==> src/rtl/fpu_pkg.sv <==
// Shared types and constants for the FPU multiplier front end: rounding modes,
// arbiter FSM encoding, the default quiet NaN and the response flag layout.
package fpu_pkg;

   typedef enum logic [1:0] {
      to_Near = 2'b00,
      to_Zero = 2'b01,
      to_Pinf = 2'b10,
      to_Ninf = 2'b11
   } rmode_e;

   typedef enum logic [1:0] {
      IDLE  = 2'b00,
      ISSUE = 2'b01,
      BUSY  = 2'b10,
      RESP  = 2'b11
   } state_e;

   localparam logic [31:0] QNAN = 32'h7FC0_0000;

   // Response flags are {timeout, invalid, overflow, underflow, inexact}.
   localparam int FLAGS_W       = 5;
   localparam int FLG_INEXACT   = 0;
   localparam int FLG_UNDERFLOW = 1;
   localparam int FLG_OVERFLOW  = 2;
   localparam int FLG_INVALID   = 3;
   localparam int FLG_TIMEOUT   = 4;

   // An aborted operation reports an invalid result plus the timeout marker.
   function automatic logic [FLAGS_W-1:0] timeout_flags();
      logic [FLAGS_W-1:0] f;
      f              = '0;
      f[FLG_TIMEOUT] = 1'b1;
      f[FLG_INVALID] = 1'b1;
      return f;
   endfunction

endpackage

==> src/rtl/rr_arb2.sv <==
// Two-input round-robin grant: a lone requester always wins, and on a tie
// the requester that was not served last wins.
module rr_arb2 (
   input  logic [1:0] valid,
   input  logic       last_served,
   output logic [1:0] grant
);

   always_comb begin
      grant = 2'b00;
      case (valid)
         2'b01:   grant = 2'b01;
         2'b10:   grant = 2'b10;
         2'b11:   grant = last_served ? 2'b01 : 2'b10;
         default: grant = 2'b00;
      endcase
   end

endmodule

==> src/rtl/fpu_mul_arbiter.sv <==
// Shares one external FP multiplier core between two requesters, one
// operation in flight at a time, with a bounded wait for the core result.
module fpu_mul_arbiter
   import fpu_pkg::*;
#(
   parameter int LAT     = 3,
   parameter int TIMEOUT = 16
) (
   input  logic         CLK,
   input  logic         RST,

   input  logic         req0_valid,
   output logic         req0_ready,
   input  logic [31:0]  req0_a,
   input  logic [31:0]  req0_b,
   input  logic [1:0]   req0_rmode,

   input  logic         req1_valid,
   output logic         req1_ready,
   input  logic [31:0]  req1_a,
   input  logic [31:0]  req1_b,
   input  logic [1:0]   req1_rmode,

   output logic         core_start,
   output logic [31:0]  core_a,
   output logic [31:0]  core_b,
   output logic [1:0]   core_rmode,
   input  logic         core_done,
   input  logic [31:0]  core_z,
   input  logic [3:0]   core_flags,

   output logic         rsp0_valid,
   input  logic         rsp0_ready,
   output logic [31:0]  rsp0_z,
   output logic [4:0]   rsp0_flags,

   output logic         rsp1_valid,
   input  logic         rsp1_ready,
   output logic [31:0]  rsp1_z,
   output logic [4:0]   rsp1_flags
);

   // A TIMEOUT that does not exceed LAT is widened so a healthy core never times out.
   localparam int                TMO   = (TIMEOUT > LAT) ? TIMEOUT : LAT + 1;
   localparam int                CNT_W = $clog2(TMO + 1);
   localparam logic [CNT_W-1:0]  CNT_MAX = CNT_W'(TMO);

   state_e                 state_q, state_d;
   logic                   last_served_q, last_served_d;
   logic                   owner_q, owner_d;
   logic [CNT_W-1:0]       cnt_q, cnt_d;
   logic                   core_start_q, core_start_d;
   logic [31:0]            core_a_q, core_a_d;
   logic [31:0]            core_b_q, core_b_d;
   logic [1:0]             core_rmode_q, core_rmode_d;
   logic [1:0]             rsp_valid_q, rsp_valid_d;
   logic [31:0]            res_z_q, res_z_d;
   logic [FLAGS_W-1:0]     res_flags_q, res_flags_d;

   logic [1:0]             req_valid;
   logic [1:0]             req_ready;
   logic [1:0]             rsp_ready;
   logic [1:0]             grant;
   logic                   accept;
   logic                   sel;

   assign req_valid = {req1_valid, req0_valid};
   assign rsp_ready = {rsp1_ready, rsp0_ready};

   rr_arb2 u_arb (
      .valid       (req_valid),
      .last_served (last_served_q),
      .grant       (grant)
   );

   // Ready is held low during reset so nothing can be accepted into a clearing FSM.
   assign req_ready = (RST && (state_q == IDLE)) ? grant : 2'b00;
   assign accept    = |(req_valid & req_ready);
   assign sel       = grant[1];

   always_comb begin
      state_d       = state_q;
      last_served_d = last_served_q;
      owner_d       = owner_q;
      cnt_d         = cnt_q;
      core_start_d  = 1'b0;
      core_a_d      = core_a_q;
      core_b_d      = core_b_q;
      core_rmode_d  = core_rmode_q;
      rsp_valid_d   = rsp_valid_q;
      res_z_d       = res_z_q;
      res_flags_d   = res_flags_q;

      case (state_q)
         IDLE: begin
            if (accept) begin
               owner_d      = sel;
               core_a_d     = sel ? req1_a     : req0_a;
               core_b_d     = sel ? req1_b     : req0_b;
               core_rmode_d = sel ? req1_rmode : req0_rmode;
               core_start_d = 1'b1;
               state_d      = ISSUE;
            end
         end

         ISSUE: begin
            cnt_d   = '0;
            state_d = BUSY;
         end

         BUSY: begin
            if (cnt_q != CNT_MAX) begin
               cnt_d = cnt_q + 1'b1;
            end
            // A result arriving on the deadline cycle still beats the abort.
            if (core_done) begin
               res_z_d              = core_z;
               res_flags_d          = {1'b0, core_flags};
               rsp_valid_d[owner_q] = 1'b1;
               state_d              = RESP;
            end else if (cnt_q == CNT_MAX) begin
               res_z_d              = QNAN;
               res_flags_d          = timeout_flags();
               rsp_valid_d[owner_q] = 1'b1;
               state_d              = RESP;
            end
         end

         RESP: begin
            if (rsp_ready[owner_q]) begin
               rsp_valid_d   = 2'b00;
               res_z_d       = '0;
               res_flags_d   = '0;
               last_served_d = owner_q;
               state_d       = IDLE;
            end
         end

         default: begin
            state_d = IDLE;
         end
      endcase
   end

   always_ff @(posedge CLK) begin
      if (!RST) begin
         state_q       <= IDLE;
         last_served_q <= 1'b1;
         owner_q       <= 1'b0;
         cnt_q         <= '0;
         core_start_q  <= 1'b0;
         core_a_q      <= '0;
         core_b_q      <= '0;
         core_rmode_q  <= '0;
         rsp_valid_q   <= 2'b00;
         res_z_q       <= '0;
         res_flags_q   <= '0;
      end else begin
         state_q       <= state_d;
         last_served_q <= last_served_d;
         owner_q       <= owner_d;
         cnt_q         <= cnt_d;
         core_start_q  <= core_start_d;
         core_a_q      <= core_a_d;
         core_b_q      <= core_b_d;
         core_rmode_q  <= core_rmode_d;
         rsp_valid_q   <= rsp_valid_d;
         res_z_q       <= res_z_d;
         res_flags_q   <= res_flags_d;
      end
   end

   assign req0_ready = req_ready[0];
   assign req1_ready = req_ready[1];

   assign core_start = core_start_q;
   assign core_a     = core_a_q;
   assign core_b     = core_b_q;
   assign core_rmode = core_rmode_q;

   assign rsp0_valid = rsp_valid_q[0];
   assign rsp1_valid = rsp_valid_q[1];
   assign rsp0_z     = rsp_valid_q[0] ? res_z_q     : '0;
   assign rsp1_z     = rsp_valid_q[1] ? res_z_q     : '0;
   assign rsp0_flags = rsp_valid_q[0] ? res_flags_q : '0;
   assign rsp1_flags = rsp_valid_q[1] ? res_flags_q : '0;

endmodule

==> config.mk <==
export PLATFORM = asap7
export DESIGN_NAME = fpu_mul_arbiter
export DESIGN_NICKNAME = d
export VERILOG_FILES = /design/src/rtl/fpu_pkg.sv /design/src/rtl/rr_arb2.sv /design/src/rtl/fpu_mul_arbiter.sv
export SDC_FILE = /design/constraint.sdc
export NUM_CORES = 1
export LEC_CHECK = 0
export BUFFER_PORTS_ARGS = -buffer_cell BUFx4_ASAP7_75t_R
export CAP_MARGIN = 20
export CORE_MARGIN = 1.2
export CORE_UTILIZATION = 50
export CORNER = WC
export DETAILED_ROUTE_END_ITERATION = 7
export PLACE_DENSITY_LB_ADDON = 0.15
export SYNTH_ARGS = -nofsm -noshare
export SYNTH_HDL_FRONTEND = slang
export SYNTH_SLANG_ARGS = --single-unit
==> constraint.sdc <==
# times in ps, capacitances in fF
create_clock -name CLK -period 780 [get_ports CLK]
set_clock_uncertainty 5 [all_clocks]
set_input_delay 156 -clock CLK [delete_from_list [all_inputs] [get_ports CLK]]
set_output_delay 156 -clock CLK [all_outputs]
set_load 5 [all_outputs]
==> results of run 1 <==
==> synthesized netlist by cell type <==
library cell,instances
OR4x1,1
AND3x2,1
BUFx4f,5
BUFx2,153
NOR3x1,1
BUFx3,18
AO22x1,3
BUFx6f,1
AND3x1,7
AND2x2,5
OR2x2,11
OAI21x1,5
AO221x1,1
XOR2x2,1
NOR2x1,75
NAND2x1,74
OA211x2,137
AO32x1,37
AO21x1,68
AND4x1,2
DFFHQNx1,115
INVx2,1
INVx1,118
OA21x2,9
==> metal layers <==
metal	global-route usage (%)	wire, um	up-vias
M1	-	-	3093
M2	23.18	847	3868
M3	18.49	1008	554
M4	5.308	302	219
M5	7.230	274	0
M6	0	0	0
M7	0	0	-
==> how the worst max path moves through the flow <==
stage	from	endpoint	slack [ps]	cells past startpoint
floorplan	req0_valid	req1_ready	251	6
global placement	req0_valid	core_b[24]	205	6
detailed placement	req0_valid	core_b[24]	204	6
CTS	rsp_valid_q[1]	rsp1_z[5]	160	3
global route	rsp_valid_q[1]	rsp1_z[5]	142	3
finish	rsp_valid_q[1]	rsp1_z[5]	160	3
==> where the power goes <==
| part | leakage [nW] | switching (mW) | internal, mW | total (mW) |
|---|---|---|---|---|
| Clock | 134 | 0.0568 | 0.134 | 0.191 |
| Sequential | 311 | 0.0187 | 0.170 | 0.189 |
| Combinational | 1460 | 0.0781 | 0.0811 | 0.161 |
==> stage by stage <==
step	hold WS [ps]	cell area (um^2)	setup WS, ps
floorplan	104.2	96.27	250.7
global placement	108.5	119.2	204.5
detailed placement	109.0	119.2	204.1
CTS	68.94	125.7	159.6
global route	64.46	125.7	141.8
finish	73.24	125.7	160.0
==> final cells by class <==
class                      instances  area [um^2]  area share, %
multi-input combinational        438        44.06          35.05
sequential                       115        33.58          26.71
tap                              100        2.916          2.320
clock buffer                      30        6.342          5.045
inverter                         119        5.234          4.164
timing repair buffer             328        33.43          26.59
clock inverter                     2       0.1458         0.1160
==> kinds of logic after synthesis <==
group                  count (synthesis)
AND/OR/NAND/NOR                      177
AO/OA/AOI/OAI                        260
XOR/XNOR                               1
flip-flops                           115
buffers and inverters                296
==> flip-flops by register name (all words and copies together) (netlist names) <==
name,flops
res_flags_q,5
core_start,1
core_b,32
core_rmode,2
core_a,32
last_served_q,1
res_z_q,32
cnt_q,5
state_q,2
rsp_valid_q,2
owner_q,1
==> out/results.ini, run 1 <==
[run_status]
run_status = finished, final reports clean

[placed_design]
portBuffers = 319
gp_congestion = 0.5588
placed_cells = 1100
dp_hpwl_mm = 1.801

[setup_path]
worstPathMaxFanout = 23
critical_path_buf_inv_count = 2
cp_data_required_time_ps = 619
start_kind = register
cp_top_family = buffers and inverters
reg2reg_slack_ps = 273
cpPeakStageDelay_ps = 145
arrival_ps = 459
crit_chain = BUFx5 -> NOR2x1 -> BUFx4
end_kind = output pin
r2r-end = core_b[19]
r2r-start = state_q[1]
crit_slowest_cell = DFFHQNx2
reg2reg_depth = 5
path_class = reg -> out

[synth]
ys_types = 24
yosys.area_share.adder_pct = 0
synth_comb_area_leader = compound AO/OA/AOI/OAI gates
synth_top_cell_area_share_pct = 34.83
netlist_area_um2 = 96.27
seq_area_frac_synth_pct = 34.83
synth-seq-cells = 115
ys_top_cells_by_area = DFFHQNx1 35%, OA211x2 17%, BUFx2 12%
synth_nets = 1024
synthesis.instances = 849
synth-xor-area-share_pct = 0.1666
ys_warn_count = 1
synth_compound_area_share_pct = 29.38
syn_area_per_cell_um2 = 0.1134
yosysTopAreaCell = DFFHQNx1
synthSimpleGateAreaFrac_pct = 16.22

[drt]
firstDrtPassIters = 4
wirelength_mm = 2.432
drc = 0
vias = 7734
drtIter0Drc = 258
vias_per_cell = 6.832
wl_per_cell_um = 2.148
drtAntennaViolNets = 0

[global_routing]
grt_pass1_vias = 7174
globalRouteOverflowTotal = 0
grt_pass1_wl_mm = 3.701
grt.total_usage_pct = 10.90
grt_max_degree = 96

[sta]
timing.setup.tns_ps = 0
fmax_ghz = 1.613
slew_viol_final = 0
setup_violations = 0
slew_headroom_pct = 10.63
post-route-period-util_pct = 79.48
rsz0062_at_grt = false
post-route-min-period_ps = 620.0
finalHoldViolations = 0
worst_slew_pin_slew_ps = 286.0

[floorplanning]
ios = 320
core_area_um2 = 186.6
initial_core_util_pct = 51.59
dieHeight_um = 16.28
die_w_um = 16.28
fp-row-count = 50
die_area_um2 = 264.9

[cts]
cts_resized = 0
htreeDepth = 4
cts.sinks = 115
cts_buffers = 17
cts_hold_buf = 0
post-cts-setup-buffer-count = 0
clockBufferDepth = 2
clkLatencyLatePin_ps = 121
root_buffer = BUFx4
clkTransAtPathRegs_ps = 22
cts_tree = built

[min_path]
hold_depth = 2
whs_endpoint = res_flags_q[1]
hp-start = core_flags[1]
hold_path_class = in -> reg

[finish]
syn2layout_area_growth_pct = 30.58
final_nets = 1194
num-fill-cells = 1062
final_common_cell = BUFx4
final_cell_mix = 320 x BUFx4, 137 x OA211x2, 117 x INVx1
fin_cells = 1132
antenna_cells = 0
drive_gt1_share_pct = 51.26
fin_util_pct = 67.36

[power]
power_leakage_nw = 1907
power_mw = 0.5406
powerDensity_nw_per_um2 = 4300
irDropWorstVdd_mv = 1.834

[job]
drv_cap = 0

No activity file was read; power rests on OpenSTA's default activity.
==> run 2: changes to the inputs <==
==> constraint.sdc (replaced) <==
# times in ps, capacitances in fF
create_clock -name CLK -period 630 [get_ports CLK]
set_clock_uncertainty 5 [all_clocks]
set_input_delay 126 -clock CLK [delete_from_list [all_inputs] [get_ports CLK]]
set_output_delay 126 -clock CLK [all_outputs]
set_load 5 [all_outputs]
==> run 2 against run 1 <==
  * Global-route usage increased by 0.12 points
  * Cell area up 0.67%
  * Routed wire length rose by 1.6%
  * Core utilization rose by 0.45 points
  * Clock-buffer cell count is 3 lower
  * Non-clock buffer count up 5
  * Critical path depth unchanged
  * Largest power group unchanged
==> out/results.ini, run 2 (synthesized netlist as in run 1, its figures left out) <==
[finish]
num-fill-cells = 1026
drive_gt1_share_pct = 51.49
final_common_cell = BUFx4
syn2layout_area_growth_pct = 31.45
final_nets = 1199
final_cell_mix = 320 x BUFx4, 137 x OA211x2, 117 x INVx1
antenna_cells = 0

[cts]
cts_tree = built
cts_hold_buf = 0
htreeDepth = 4
cts_resized = 0
clkTransAtPathRegs_ps = 22
clkLatencyLatePin_ps = 122
clockBufferDepth = 2
cts.sinks = 115
root_buffer = BUFx4
cts_buffers = 17
post-cts-setup-buffer-count = 0

[run_status]
run_status = finished, final reports clean

[global_routing]
grtUsagem3_pct = 19.27
grt_max_degree = 114
gr-usage-m4_pct = 5.679
grt.total_usage_pct = 11.02
grt_util_m2_pct = 22.48
globalRouteOverflowTotal = 0
grt_pass1_vias = 7284
busiest_layer = M2
grt_pass1_wl_mm = 3.726

[sta]
post-route-min-period_ps = 573.3
finalHoldViolations = 0
setup_violations = 0
worst_slew_pin_slew_ps = 275.7
slew_viol_final = 0
rsz0062_at_grt = false
slew_headroom_pct = 13.85
hold_slack_ps = 41.36
fmax_ghz = 1.744
timing.setup.tns_ps = 0
post-route-period-util_pct = 91.00

[floorplanning]
core_area_um2 = 186.6
die_area_um2 = 264.9
dieHeight_um = 16.28
die_w_um = 16.28
ios = 320
fp-row-count = 50
initial_core_util_pct = 51.59

[setup_path]
reg2reg_slack_ps = 145
reg2reg_depth = 5
path_class = reg -> out
end_kind = output pin
worstPathMaxFanout = 11
r2r-end = core_b[20]
start_kind = register
arrival_ps = 442
cp_data_required_time_ps = 499
r2r-start = state_q[1]

[drt]
wirelength_mm = 2.470
drc = 0
vias = 7879
wl_per_cell_um = 2.172
drtAntennaViolNets = 0
firstDrtPassIters = 4
vias_per_cell = 6.930
drtIter0Drc = 243

[job]
drv_cap = 0

[power]
irDropWorstVdd_mv = 1.920
internal-power_mw = 0.4847
sw_frac_of_total_pct = 28.68
power_leakage_nw = 1925
powerDensity_nw_per_um2 = 5391
combPwrFrac_pct = 29.4
clkPwrFrac_pct = 36.6
p_sw_mw = 0.1957
seqPwrFrac_pct = 33.9

[min_path]
whs_endpoint = res_flags_q[0]
hp-start = core_flags[0]
hold_path_class = in -> reg
hold_depth = 2

[placed_design]
gp_congestion = 0.5369
dp_hpwl_mm = 1.804
portBuffers = 319

## run 2: cell types whose count changed in the layout (fill, tap and decap cells not counted), sizes merged
cell	previous run	this run
BUF	358	360
INV	121	124
## run 2: metrics by stage
step | cell area, um^2 | cells | power [mW] | util, % | setup WS (ps)
after CTS | 126.6 | 1137 | 0.6848 | 67.81 | 53.10
after global routing | 126.6 | 1137 | 0.7007 | 67.81 | 39.35
after floorplan | 96.27 | 849 | 0.3986 | - | 160.7
after detailed placement | 119.7 | 1105 | 0.4380 | 64.13 | 141.7
after global placement | 119.7 | 1105 | 0.4370 | 64.13 | 144.6
final | 126.6 | 1137 | 0.6823 | 67.81 | 56.72
## run 2: cell type report
class                      instances  area, um^2  share of cell area (%)
multi-input combinational        438       44.06                   34.82
timing repair buffer             333       33.90                   26.79
sequential                       115       33.58                   26.53
clock buffer                      27       6.444                   5.092
inverter                         119       5.234                   4.136
tap                              100       2.916                   2.304
clock inverter                     5      0.4228                  0.3341
## run 2: power by group through the flow
stage	Clock [mW]	Combinational (mW)	Sequential (mW)
6_report	0.250	0.201	0.232
2_1_floorplan	0	0.167	0.232
5_1_grt	0.257	0.210	0.234
3_5_place_dp	0	0.201	0.237
4_1_cts	0.252	0.201	0.232
3_3_place_gp	0	0.200	0.237
## run 2: worst max-delay path by stage
| stage | start | to | slack (ps) | cells after the start |
|---|---|---|---|---|
| final | state_q[1] | req0_ready | 57 | 3 |
| after global routing | state_q[1] | req0_ready | 39 | 3 |
| after CTS | state_q[1] | req0_ready | 53 | 3 |
| after detailed placement | core_done | res_z_q[12] | 142 | 6 |
| after global placement | core_done | res_z_q[13] | 145 | 6 |
| after floorplan | req0_valid | req1_ready | 161 | 6 |
## run 2: per-layer routing
layer / share of wire, % / wire [um]
M2: 34 / 837
M3: 42 / 1046
M4: 13 / 319
M5: 11 / 267
M6: 0 / 0
M7: 0 / 0
## run 2: worst max-delay path: stages (launching register included)
cell and delay (ps):
DFFHQNx1 143, AND3x2 83, AND3x1 46, BUFx4 47
==> run 3: changes to the inputs <==
--- a/config.mk
+++ b/config.mk
@@ -5,11 +5,14 @@
 export SDC_FILE = /design/constraint.sdc
 export NUM_CORES = 1
 export LEC_CHECK = 0
-export BUFFER_PORTS_ARGS = -buffer_cell BUFx4_ASAP7_75t_R
+export BUFFER_PORTS_ARGS = -buffer_cell BUFx2_ASAP7_75t_R
 export CAP_MARGIN = 20
+export CELL_PAD_IN_SITES_DETAIL_PLACEMENT = 1
+export CELL_PAD_IN_SITES_GLOBAL_PLACEMENT = 1
 export CORE_MARGIN = 1.2
-export CORE_UTILIZATION = 50
+export CORE_UTILIZATION = 37
 export CORNER = WC
+export CTS_CLUSTER_SIZE = 28
 export DETAILED_ROUTE_END_ITERATION = 7
 export PLACE_DENSITY_LB_ADDON = 0.15
 export SYNTH_ARGS = -nofsm -noshare
==> run 3 against run 2 <==
  * Sequential share of layout area up 1.9 points
  * Core utilization down 22 points
  * Maximum frequency down 0.85%
  * Power down 2.3%
  * Clock-buffer cell count down 2
  * Register-to-register slack better by 6 ps
  * Cell count up 1.6%
  * Global-route usage down 1.9 points
  * First-iteration DRC count down 18%
  * Routed wire length up 8.6%
  * Critical path depth unchanged
==> out/results.ini, run 3 (synthesized netlist as in run 1, its figures left out) <==
[cts]
post-cts-setup-buffer-count = 0
clockBufferDepth = 2
cts_buffers = 17
cts_resized = 0
root_buffer = BUFx4
clkLatencyLatePin_ps = 123
htreeDepth = 4
cts_hold_buf = 0
cts_tree = built
clkTransAtPathRegs_ps = 25
cts.sinks = 115

[run_status]
run_status = finished, final reports clean

[sta]
worst_slew_pin_slew_ps = 266.7
slew_viol_final = 0
setup_violations = 0
finalHoldViolations = 0
fmax_ghz = 1.730
slew_headroom_pct = 16.66
setup_slack_ps = 51.83
post-route-min-period_ps = 578.2
timing.setup.tns_ps = 0
post-route-period-util_pct = 91.77
rsz0062_at_grt = false

[floorplanning]
ios = 320
dieHeight_um = 18.53
core_area_um2 = 255.5
initial_core_util_pct = 37.68
fp-row-count = 59
die_area_um2 = 343.4
die_w_um = 18.53

[setup_path]
arrival_ps = 447
end_kind = output pin
reg2reg_depth = 5
r2r-end = core_b[31]
crit_chain = BUFx3 -> NOR2x1 -> BUFx2
cpPeakStageDelay_ps = 138
start_kind = register
critical_path_buf_inv_count = 2
path_class = reg -> out
reg2reg_slack_ps = 151
r2r-start = state_q[1]
cp_top_family = buffers and inverters
worstPathMaxFanout = 19
cp_data_required_time_ps = 499
crit_slowest_cell = DFFHQNx2

[finish]
final_cell_mix = 324 x BUFx2, 137 x OA211x2, 117 x INVx1
antenna_cells = 0
final_nets = 1199
num-fill-cells = 1792
drive_gt1_share_pct = 51.49
final_common_cell = BUFx2
syn2layout_area_growth_pct = 22.75

[min_path]
hp-start = core_flags[0]
whs_endpoint = res_flags_q[0]
hold_path_class = in -> reg
hold_depth = 2

[drt]
drtAntennaViolNets = 0
vias = 7851
wirelength_mm = 2.682
drtIter0Drc = 200
drc = 0
wl_per_cell_um = 2.322
firstDrtPassIters = 4
vias_per_cell = 6.797

[placed_design]
portBuffers = 319
pre_cts_ws_ps = 142.5
dp_hpwl_mm = 1.994
gp_congestion = 0.5246

[job]
drv_cap = 0

[power]
powerDensity_nw_per_um2 = 5642
power_leakage_nw = 1561
irDropWorstVdd_mv = 2.113
power_mw = 0.6667

[global_routing]
grt_max_degree = 69
globalRouteOverflowTotal = 0
grt_pass1_wl_mm = 4.012
grt_pass1_vias = 7373
grt.total_usage_pct = 9.150

==> run 3: cell types whose count changed in the layout (fill, tap and decap cells not counted), moves of 2 or more <==
cell	delta
CKINVDCx5p33	+2
BUFx4	-319
BUFx2	+319
BUFx10	-4
BUFx4f	+2
BUFx5	+2
BUFx6f	-2
==> run 3: worst max-delay path by stage <==
| stage | start | endpoint | slack (ps) | cells after the start |
|---|---|---|---|---|
| after floorplan | req0_valid | req1_ready | 161 | 6 |
| after global placement | RST | core_a[4] | 146 | 6 |
| after detailed placement | RST | core_a[5] | 142 | 6 |
| after CTS | rsp_valid_q[1] | rsp1_z[13] | 47 | 3 |
| after global routing | rsp_valid_q[1] | rsp1_z[8] | 30 | 3 |
| final | rsp_valid_q[1] | rsp1_z[8] | 52 | 3 |
==> run 3: layout make-up <==
| cell class | instances | area (um^2) | share of cell area (%) |
|---|---|---|---|
| clock buffers | 25 | 6.226 | 5.268 |
| clock inverters | 7 | 1.108 | 0.9377 |
| inverters | 119 | 5.234 | 4.429 |
| multi-input cells | 438 | 44.06 | 37.29 |
| flip-flops and latches | 115 | 33.58 | 28.41 |
| well taps | 118 | 3.441 | 2.912 |
| repair buffers | 333 | 24.52 | 20.75 |
==> run 3: stage by stage <==
step	instance area, um^2	hold slack (ps)	std cells	utilization (%)
after global placement	110.8	109.2	1123	43.38
after CTS	118.2	24.09	1155	46.25
after detailed placement	110.8	109.3	1123	43.38
after floorplan	96.27	104.2	849	-
after global routing	118.2	19.91	1155	46.25
final	118.2	27.27	1155	46.25
==> run 3: where the power goes <==
part | internal (mW) | switching [mW] | total, mW | leakage (nW)
sequential | 0.210 | 0.0197 | 0.230 | 311
combinational | 0.0811 | 0.101 | 0.183 | 1110
clock | 0.172 | 0.0813 | 0.253 | 144
total | 0.463 | 0.202 | 0.667 | 1560
==> run 3: metal layers <==
metal  wire, um  vias up  global-route usage, %
M4          329      206                  5.225
M3         1072      507                  15.45
M6            0        0                      0
M2         1035     4035                  20.11
M7            0        -                      0
M5          244        0                  4.832
M1            -     3103                      -
